===== config.mk =====
export PLATFORM = ihp-sg13g2
export DESIGN_NAME = battle_roll
export DESIGN_NICKNAME = d
export VERILOG_FILES = /design/src/rtl/battle_roll.sv
export SDC_FILE = /design/constraint.sdc
export NUM_CORES = 1
export LEC_CHECK = 0
export BUFFER_PORTS_ARGS = -buffer_cell sg13g2_buf_2
export CAP_MARGIN = 25
export CORE_MARGIN = 20
export CORE_UTILIZATION = 50
export CTS_CLUSTER_DIAMETER = 60
export CTS_CLUSTER_SIZE = 4
export DETAILED_ROUTE_END_ITERATION = 10
export GPL_TIMING_DRIVEN = 0
export PLACE_DENSITY_LB_ADDON = 0.05
export SLEW_MARGIN = 20
export SYNTH_ARGS = -nofsm -noshare
export SYNTH_HDL_FRONTEND = slang
export SYNTH_SLANG_ARGS = --single-unit

===== constraint.sdc =====
create_clock -name clk -period 1 [get_ports clk]
set_input_delay 0.1 -clock clk [delete_from_list [all_inputs] [get_ports clk]]
set_output_delay 0.1 -clock clk [all_outputs]
set_load 0.005 [all_outputs]

===== src/rtl/battle_roll.sv =====
// battle_roll
//   Attack-resolution engine. Ring-oscillator entropy is synchronised and
//   folded into a 16-bit Galois LFSR. On request the block draws a WIDTH-bit
//   roll and compares it with a hit threshold. On a hit it applies saturating
//   damage to an internal HP register and bumps a saturating hit counter.
//
// Ports
//   clk          system clock
//   reset        asynchronous, active-low reset
//   ent          raw ring-oscillator bits, asynchronous to clk
//   mix_en       1 = fold synchronised entropy into the LFSR every cycle
//   req          roll request, only looked at in IDLE
//   threshold    hit when roll >= threshold (captured in DRAW)
//   dmg          damage applied on a hit (captured in DRAW)
//   hp_load      load hp from hp_load_val, only honoured in IDLE
//   hp_load_val  HP load value
//   busy         high while a roll is in flight (DRAW/APPLY/DONE)
//   valid        one-cycle pulse in DONE; roll/hit/hp are final
//   hit          result of the last completed roll
//   roll         last drawn roll
//   hp           current HP
//   fainted      hp == 0
//   hit_count    hits since reset, saturating at 255
module battle_roll #(
  parameter int unsigned WIDTH    = 4,
  parameter int unsigned HP_WIDTH = 4,
  parameter int unsigned HP_INIT  = 9,
  parameter int unsigned N_ENT    = 4,
  parameter logic [15:0] SEED     = 16'hACE1
) (
  input  logic                clk,
  input  logic                reset,
  input  logic [N_ENT-1:0]    ent,
  input  logic                mix_en,
  input  logic                req,
  input  logic [WIDTH-1:0]    threshold,
  input  logic [HP_WIDTH-1:0] dmg,
  input  logic                hp_load,
  input  logic [HP_WIDTH-1:0] hp_load_val,
  output logic                busy,
  output logic                valid,
  output logic                hit,
  output logic [WIDTH-1:0]    roll,
  output logic [HP_WIDTH-1:0] hp,
  output logic                fainted,
  output logic [7:0]          hit_count
);

  localparam logic [15:0]         TAPS     = 16'hB400;
  localparam logic [HP_WIDTH-1:0] HP_RESET = HP_WIDTH'(HP_INIT);

  typedef enum logic [1:0] {
    IDLE  = 2'd0,
    DRAW  = 2'd1,
    APPLY = 2'd2,
    DONE  = 2'd3
  } state_e;

  state_e state_q, state_d;

  logic [N_ENT-1:0]    ent_meta_q, ent_meta_d;
  logic [N_ENT-1:0]    ent_sync_q, ent_sync_d;
  logic [15:0]         lfsr_q, lfsr_d;
  logic [WIDTH-1:0]    roll_q, roll_d;
  logic [WIDTH-1:0]    thr_q, thr_d;
  logic [HP_WIDTH-1:0] dmg_q, dmg_d;
  logic                hit_q, hit_d;
  logic [HP_WIDTH-1:0] hp_q, hp_d;
  logic [7:0]          hit_count_q, hit_count_d;

  // Entropy synchroniser and LFSR step. The LFSR runs every cycle regardless
  // of FSM state, so the roll depends on when the request lands.
  always_comb begin
    logic [15:0] shifted;
    ent_meta_d = ent;
    ent_sync_d = ent_meta_q;
    shifted    = {1'b0, lfsr_q[15:1]};
    if (lfsr_q[0]) begin
      shifted = shifted ^ TAPS;
    end
    if (mix_en) begin
      shifted = shifted ^ 16'(ent_sync_q);
    end
    // Entropy mixing can cancel the state to zero, which would lock the
    // LFSR forever; reseed instead.
    lfsr_d = (shifted == 16'h0000) ? SEED : shifted;
  end

  always_ff @(posedge clk or negedge reset) begin
    if (!reset) begin
      ent_meta_q <= '0;
      ent_sync_q <= '0;
      lfsr_q     <= SEED;
    end else begin
      ent_meta_q <= ent_meta_d;
      ent_sync_q <= ent_sync_d;
      lfsr_q     <= lfsr_d;
    end
  end

  // FSM state register
  always_ff @(posedge clk or negedge reset) begin
    if (!reset) begin
      state_q <= IDLE;
    end else begin
      state_q <= state_d;
    end
  end

  // FSM next state; an HP load in IDLE takes priority over a request, and
  // requests outside IDLE are simply dropped.
  always_comb begin
    state_d = state_q;
    case (state_q)
      IDLE: begin
        if (!hp_load && req) begin
          state_d = DRAW;
        end
      end
      DRAW:    state_d = APPLY;
      APPLY:   state_d = DONE;
      DONE:    state_d = IDLE;
      default: state_d = IDLE;
    endcase
  end

  // FSM outputs
  always_comb begin
    busy  = (state_q != IDLE);
    valid = (state_q == DONE);
  end

  // Datapath: threshold and damage are captured in DRAW so the caller may
  // change them while the roll resolves.
  always_comb begin
    roll_d      = roll_q;
    thr_d       = thr_q;
    dmg_d       = dmg_q;
    hit_d       = hit_q;
    hp_d        = hp_q;
    hit_count_d = hit_count_q;
    case (state_q)
      IDLE: begin
        if (hp_load) begin
          hp_d = hp_load_val;
        end
      end
      DRAW: begin
        roll_d = lfsr_q[WIDTH-1:0];
        thr_d  = threshold;
        dmg_d  = dmg;
      end
      APPLY: begin
        hit_d = (roll_q >= thr_q);
        if (hit_d) begin
          hp_d = (hp_q > dmg_q) ? (hp_q - dmg_q) : '0;
          if (hit_count_q != 8'hFF) begin
            hit_count_d = hit_count_q + 8'd1;
          end
        end
      end
      default: ;
    endcase
  end

  always_ff @(posedge clk or negedge reset) begin
    if (!reset) begin
      roll_q      <= '0;
      thr_q       <= '0;
      dmg_q       <= '0;
      hit_q       <= 1'b0;
      hp_q        <= HP_RESET;
      hit_count_q <= '0;
    end else begin
      roll_q      <= roll_d;
      thr_q       <= thr_d;
      dmg_q       <= dmg_d;
      hit_q       <= hit_d;
      hp_q        <= hp_d;
      hit_count_q <= hit_count_d;
    end
  end

  assign hit       = hit_q;
  assign roll      = roll_q;
  assign hp        = hp_q;
  assign fainted   = (hp_q == '0);
  assign hit_count = hit_count_q;

endmodule

# Word level (Yosys, flattened, before mapping)
# Cells that the tools add are included.
[totals]
output_inout_bits = 20
in_bits = 21
word_cells = 41
register_bits = 51
[op_classes]
n_addsub = 2
n_bitwise = 2
reduce_logical = 9
magnitude_cmp = 2
mux = 9
n_eq_ne = 7
[ops]
columns = ["op", "n"]
rows = [
  ["$mux 16", 3],
  ["$logic_not 16->1", 1],
  ["$xor 16x4->16", 1],
  ["$mux 4", 3],
  ["$add 8x1->8 const B", 1],
  ["$ne 8x8->1 const B", 1],
  ["$pmux 2 s4", 1],
  ["$pmux 4 s2", 1],
  ["$ne 2x2->1 const B", 3],
  ["$reduce_and 3->1", 2],
  ["$eq 2x2->1 const B", 2],
  ["$ge 4x4->1", 1],
  ["$gt 4x4->1", 1],
  ["$logic_not 4->1", 1],
  ["$not 3->4", 1],
  ["$reduce_bool 2->1", 2],
  ["$sub 4x4->4", 1],
  ["$eq 2x1->1 const B", 1],
  ["$logic_not 2->1", 1],
  ["$mux 2", 1],
  ["$logic_and 1x1->1", 1],
  ["$logic_not 1->1", 1],
]

# Depth between registers and ports, before layout
# Gate-level depths: netlist of the first run.
[logic_depth]
depth_word = 6
depth_mapped = 7
mapped_depth_nobuf = 6

# Least setup slack after synthesis of the first run
# OpenSTA, ideal clock, no wires.
[synth_timing]
path_type = "register -> register"
startpoint = "register hit_count_q[1], in the netlist hit_count[1]"
endpoint = "register hit_count_q[1], in the netlist hit_count[1]"
setup_slack_ps = -26
t_arrival_ps = 902
stages_incl_launch_ff = 8
required_time_ps = 876
path_buffers = 1
setup_ps = 124
path_cell_list = "dfrbpq_1 > nand4_1 > nor3_1 > nand3_1 > nand3b_1 > buf_4 > nor2_1 > xor2_1"
[synth_between]
elab_chain_cells = 2
elab_cells_between_ends = 3
cone_classes = "add/sub: 1; eq/ne: 1; reduce/logical: 1"
[synth_lines]
columns = ["item", "line_no", "source"]
rows = [
  ["start: declaration", "69", "logic [7:0] hit_count_q, hit_count_d;"],
  ["start signal: assignment", "180", "hit_count_q <= hit_count_d;"],
  ["branches (longest 2 deep; another with $add 8x1->8)", "n/a", ""],
]
# Several ways; the timed one is not identified.
# A chain may end at the register's enable or synchronous reset.

# Worst setup path after layout of the first run
[layout_timing]
startpoint = "register thr_q[2]"
endpoint = "register hit_count_q[3], in the netlist hit_count[3]"
[layout_between]
elab_chain_cells = 2
[layout_lines]
columns = ["item", "line_no", "source"]
rows = [
  ["start: declaration", "65", "logic [WIDTH-1:0] thr_q, thr_d;"],
  ["start signal: assignment", "176", "thr_q <= thr_d;"],
  ["$ge 4x4->1", "154", "hit_d = (roll_q >= thr_q);"],
  ["$reduce_and 3->1 (no line)", "n/a", ""],
]
# No other way between the ends.

==> summary.md, run 1 <==
| Metric | Value |
|---|---|
| Syn Inst Count | 205 |
| Routed WL | slightly below 7 mm |
| Worst-path cell chain | nand2b_1, o21ai_1, a22oi_1, buf_4, nand3b_1, buf_4, nor3_2, xor2_1 |
| Critical path's slowest cell | dfrbpq_2 |
| Critical path endpoint category | flip-flop |
| Main combinational cell family by area after synthesis | simple AND/OR/NAND/NOR gates |
| Status | complete, but fails checks |
| Synthesized Nets | around 230 |
| First-pass GRT wire length | between 10 and 15 mm |
| Fmax | about 0.9 GHz |
| Top delay family on crit path | simple AND/OR/NAND/NOR gates |
| Clk Tree Root Cell | buf_4 |
| Setup violators final | 12 |
| Final worst setup slack | -0.127 ns |
| Largest net degree at the start of global routing | 9 |
| Gr usage total | 0.0560 |
| Post-synthesis register bit count | slightly above 50 |
| Max incr delay on CP | around 0.20 ns |
| RSZ-0062 raised after global routing | true |
| Core Area | slightly below 0.008 mm² |
| Layout cell share with drive strength beyond 1 | 0.317 |
| Via count of the first global-routing pass | 1752 |
| Max_cap viols | 0 |
| PwrDens | between 1000 and 1500 mW/mm² |
| Port buffer count | 40 |
| Setup Skew | between 0.005 and 0.006 ns |
| Top cells by area, synth | dfrbpq_1 61%, mux2_1 4.4%, xnor2_1 4.3% |
| Post-layout min period | between 1 and 1.5 ns |
| Num ports | 41 |
| NumNets Final | roughly 320 |
| Most used DFF post-synth | dfrbpq_1 |
| Full die area | 0.0170 mm² |
| Initial drt markers | 48 |
| Worst Hold Class | input pin to flip-flop |
| Post-route DRC | 0 |
| PnR Total Power | about 7.6 mW |
| WHS | around 0.056 ns |
| Critical Path Most Common Cell | buf_4 |
| Starting Density | 0.523 |
| Worst skew pair latency | 0.23 ns |
| Metal2 Wirelength | between 3 and 4 mm |
| Final ANT Viol Nets | 0 |
| Filler cell count | between 300 and 400 |
| Vias | around 1700 |
| Register area share after synthesis | 0.612 |
| Area growth syn-to-layout | 26.2% |
| Max layer used | Metal4 |
| Max-fanout violation count | 0 |
| Gr ovfl total | 0 |
| 1st-pass router iterations | 4 |
| Hold Crit Start | req |
| Leading cell types by count after synthesis | 51 x dfrbpq_1, 19 x nand2_1, 16 x nor2_1 |
| Most frequent cell after synthesis | dfrbpq_1 |
| DIE WIDTH | around 130 µm |
| Setup CP Type | flip-flop to flip-flop |
| Register area | 0.00253 mm² |
| Peak VDD IR | around 11 mV |
| Tapcells | 0 |
| Initial antenna violation count | 0 |
| Slew Limit Fails | 0 |
| Yosys warning total | 1 |
| Hold Vio Cnt, Final | 0 |
| Max clock buf depth | 2 |
| Wire length per cell | about 23 µm |
| Antenna diodes | 0 |
| Relative slew slack | 0.897 |
| Slew @ Worst Pin | around 0.26 ns |
| Metal4 WL | 189 µm |
| Number of core rows | 23 |
| CP arrival | approximately 1.2 ns |
| Hpwl dp | slightly below 5 mm |
| WP data required | 1.11 ns |
| Clock-pin slew on the worst setup and hold paths | around 0.05 ns |
| Top-area cell type share of the netlist area | 0.612 |
| XOR/XNOR share of the synthesized area | 0.0569 |
| H-tree levels | 3 |
| Worst setup path startpoint | thr_q[2] |
| Mapped Area | 0.00408 mm² |
| Chip Height | around 130 µm |
| GP Congestion | around 0.49 |
| Violated checks | setup timing |
| WL Metal3 | 2.88 mm |
| Simple-gate area share of the yosys netlist | 0.172 |
| Crit Reg-Reg Startpoint | thr_q[2] |
| Buf+Inv Stages, Crit Path | 2 |
| Startpoint Class | flip-flop |
| CTS tree | built |
| DR vias/cell | 5.50 |
| Distinct cells, synth | 28 |
| Cell type with the highest aggregate area in the netlist | dfrbpq_1 |
| Post-Syn Area per Cell | between 15 and 20 µm² |
| Crit path max fanout | 6 |
| Post-synthesis mux area share | 0.0444 |
| Leak Pwr | a little over 200 nW |
| Period utilisation layout | 1.13 |
| Inserted Clock Buffers | 9 |
| Num Clock Sinks | 51 |
| Area fraction in compound gates after synthesis | 0.0795 |
| Area of the multi-input gates | roughly 0.0015 mm² |
## repair_timing
action                                  in CTS  in global routing
gates resized for setup                     24                 12
pin swaps                                   15                 14
gates cloned                                 0                  0
endpoints found under the hold margin        4                  0
setup buffers                               23                  7
hold buffers                                 4                  0
endpoints found under the setup margin      28                 27
## cell usage in the layout, fill, tap and decap left out
| cell type | count |
|---|---|
| dlygate4sd3_1 | 4 |
| nor3_2 | 4 |
| nand4_1 | 4 |
| dfrbpq_2 | 15 |
| o21ai_1 | 12 |
| a22oi_1 | 4 |
| nand2_1 | 16 |
| nor4_2 | 2 |
| or2_1 | 2 |
| inv_1 | 19 |
| nor2_1 | 9 |
| buf_2 | 42 |
| buf_1 | 37 |
| a21oi_2 | 2 |
| xnor2_1 | 12 |
| a221oi_1 | 4 |
| inv_4 | 1 |
| xor2_1 | 4 |
| nor2b_1 | 6 |
| a21o_1 | 5 |
| nand2b_1 | 8 |
| dfrbpq_1 | 36 |
| nand2_2 | 3 |
| nand3b_1 | 5 |
| nor2b_2 | 2 |
| nand3_1 | 5 |
| buf_4 | 14 |
| inv_2 | 1 |
| and2_1 | 2 |
| nor4_1 | 2 |
| nor2_2 | 8 |
| buf_8 | 3 |
| a21oi_1 | 3 |
| mux2_1 | 10 |
## cell families after synthesis
family | after synthesis
simple gates | 78
compound gates | 30
buf+inv | 20
xor+xnor | 16
mux | 10
flops | 51
## path summary, 6_finish.rpt
kind | to | slack, ns | depth (start not counted)
setup / recovery | hit_count[3] | -0.13 | 8
hold / removal | state_q[0] | 0.06 | 3
setup reg to reg | hit_count[3] | -0.13 | 8
hold reg to reg | ent_sync_q[2] | 0.20 | 0
max in group asynchronous | ent_sync_q[0] | 0.26 | 4
min in group asynchronous | state_q[1] | 0.07 | 1
## final cells by class
| type | count | area share |
|---|---|---|
| Clock inverter | 5 | 0.00528 |
| Inverter | 16 | 0.0183 |
| Sequential cell | 51 | 0.490 |
| Buffer | 3 | 0.00704 |
| Multi-Input combinational cell | 134 | 0.294 |
| Clock buffer | 11 | 0.0282 |
| Timing Repair Buffer | 86 | 0.157 |
## report_power, final
group / total [mW] / internal (mW) / switching (mW)
logic: 2.45 / 1.34 / 1.11
clock network: 0.811 / 0.369 / 0.441
registers: 4.31 / 3.90 / 0.411
## registers in the layout (all words and copies together), names as in the netlist
register and count:
lfsr_q 16, hit_count 8, dmg_q 4, ent_meta_q 4, ent_sync_q 4, hp 4
roll 4, thr_q 4, state_q 2, hit 1
## stage by stage
stage,worst slack [ns],std cells,instance area [µm²],utilization,setup TNS (ns)
final,-0.127,306,5150,0.660,-1.18
after CTS,-0.109,299,5060,0.648,-0.907
after global placement,-0.180,245,4460,0.572,-2.67
after global routing,-0.194,306,5150,0.660,-2.08
after floorplan,-0.0137,205,4100,-,-0.0520
after detailed placement,-0.268,257,4550,0.583,-4.63
## per-layer routing
layer / up-vias / global-route usage
Metal1: 930 / -
Metal4: 0 / 0
Metal2: 716 / 0.145
Metal3: 38 / 0.0869
Metal5: - / 0
## tightest hold or removal path: stages
cell and delay, ns:
buf_2 0.06, a21oi_1 0.07, nor2_1 0.03
No activity file was read; power rests on OpenSTA's default activity.
==> run 2: changes to the inputs <==
==> constraint.sdc (replaced) <==
create_clock -name clk -period 1 [get_ports clk]
set_input_delay 0.1 -clock clk [delete_from_list [all_inputs] [get_ports clk]]
set_output_delay 0.1 -clock clk [all_outputs]
set_load 0.02 [all_outputs]
==> summary.md, run 2 (synthesis results as in run 1) <==
| Metric | Value |
|---|---|
| Port buffer count | 40 |
| Most common cell after layout, fill and taps aside | buf_2 |
| Setup violators final | 12 |
| Hold Vio Cnt, Final | 0 |
| Max_cap viols | 0 |
| Dpl ws | -0.268 ns |
| Core Area | slightly below 0.008 mm² |
| Leak Pwr | between 200 and 250 nW |
| WHS | 0.0539 ns |
| RSZ-0062 raised after global routing | true |
| Setup CP Type | flip-flop to flip-flop |
| Status | complete, but fails checks |
| Gr ovfl total | 0 |
| Most frequent cells in the layout | 44 x buf_2, 37 x buf_1, 35 x dfrbpq_1 |
| Clk Tree Root Cell | buf_4 |
| Crit path max fanout | 6 |
| Clock-pin slew on the worst setup and hold paths | ~0.05 ns |
| Top delay family on crit path | simple AND/OR/NAND/NOR gates |
| Starting Density | 0.523 |
| Inserted Clock Buffers | 9 |
| Area of the multi-input gates | between 0.0015 and 0.002 mm² |
| NumNets Final | 324 |
| Antenna diodes | 0 |
| Slew @ Worst Pin | approximately 0.25 ns |
| Critical path's slowest cell | dfrbpq_2 |
| Peak VDD IR | 10.8 mV |
| Setup Skew | 0.00484 ns |
| Worst Hold Class | input pin to flip-flop |
| Violated checks | setup timing |
| Gr usage total | 0.0568 |
| Final worst setup slack | -0.114 ns |
| Filler cell count | between 300 and 400 |
| DIE WIDTH | about 130 µm |
| First-pass GRT wire length | between 10 and 15 mm |
| Relative slew slack | 0.901 |
| Post-layout min period | ~1.1 ns |
| Area growth syn-to-layout | 26.7% |
| Worst skew pair latency | roughly 0.23 ns |
| Register area | around 0.0025 mm² |
| Tapcells | 0 |
| Hpwl dp | between 4 and 5 mm |
| Fmax | 0.897 GHz |
| Initial antenna violation count | 0 |
| WP data required | 1.11 ns |
| Vias | approximately 1700 |
| Slew Limit Fails | 0 |
| Critical Path Most Common Cell | buf_4 |
| Period utilisation layout | 1.11 |
| H-tree levels | 3 |
| Layout cell share with drive strength beyond 1 | 0.325 |
| Post-route DRC | 0 |
| Cell Area, Placed | 0.00456 mm² |
| Num ports | a little over 40 |
| PwrDens | 1500 mW/mm² |
| Max-fanout violation count | 0 |
| DR vias/cell | around 5.5 |
| Worst-path cell chain | nand2b_1, o21ai_1, a22oi_1, buf_4, nand3b_1, buf_4, nor3_2, xor2_1 |
| CTS tree | built |
| Via count of the first global-routing pass | about 1700 |
| Full die area | around 0.017 mm² |
| Final instance area | a little over 0.005 mm² |
| Number of core rows | 23 |
| GP Congestion | approximately 0.49 |
| Critical path endpoint category | flip-flop |
| CP arrival | 1.22 ns |
| Wire length per cell | 22.5 µm |
| Largest net degree at the start of global routing | 9 |
| Biggest register | lfsr_q |
| Initial drt markers | 52 |
| Buf+Inv Stages, Crit Path | 2 |
| Routed WL | about 7 mm |
| Max clock buf depth | 2 |
| 1st-pass router iterations | 4 |
| Final ANT Viol Nets | 0 |
| Chip Height | approximately 130 µm |
| Startpoint Class | flip-flop |
| Num Clock Sinks | 51 |
| Max FFs per register | 16 |
| Max incr delay on CP | around 0.2 ns |
==> run 2: what timing repair did <==
action	CTS	global route
setup buffers	20	10
hold endpoints to repair	4	0
pin swaps	12	13
hold buffers	4	0
resized for setup	24	12
endpoints found under the setup margin	27	29
==> run 2: cell type report <==
cell class                 instances  area share
sequential                        51       0.489
multi-input combinational        134       0.293
timing repair buffer              87       0.157
clock buffer                      11      0.0281
inverter                          16      0.0182
buffer                             4     0.00982
clock inverter                     5     0.00526
==> run 2: worst register-to-register path: cells and delay by family (launching register included) <==
kind                   cells  stage delay, ns
flip-flops                 1            0.20
buffers and inverters      2            0.22
AND/OR/NAND/NOR            3            0.29
XOR/XNOR                   1            0.11
AO/OA/AOI/OAI              2            0.18
==> run 2: routing by layer <==
metal,wire (µm),share of wire,up-vias,track usage
Metal1,-,-,932,-
Metal2,3980,0.57,746,0.153
Metal3,2830,0.41,21,0.0832
Metal4,138,0.020,0,0
Metal5,0,0,-,0
==> run 2: power by group <==
part	total, mW	switching [mW]	internal [mW]
Clock	0.810	0.440	0.369
Combinational	2.65	1.27	1.37
Sequential	4.32	0.416	3.90
==> run 2: metrics by stage <==
step	TNS [ns]	cells	utilization	power, mW
global route	-2.21	308	0.663	8.17
floorplan	-0.226	205	-	5.77
finish	-0.938	308	0.663	7.78
CTS	-0.721	298	0.647	7.63
global placement	-2.46	245	0.573	6.40
detailed placement	-5.02	258	0.585	6.47
==> run 2: final timing paths <==
kind | from | to | slack [ns] | cells after the start
min in group asynchronous | reset | state_q[1] | 0.19 | 2
max in group asynchronous | reset | hit | 0.26 | 4
setup / recovery | thr_q[2] | hit_count[3] | -0.11 | 8
setup reg to reg | thr_q[2] | hit_count[3] | -0.11 | 8
hold reg to reg | ent_meta_q[1] | ent_sync_q[1] | 0.20 | 0
hold / removal | req | state_q[0] | 0.05 | 3
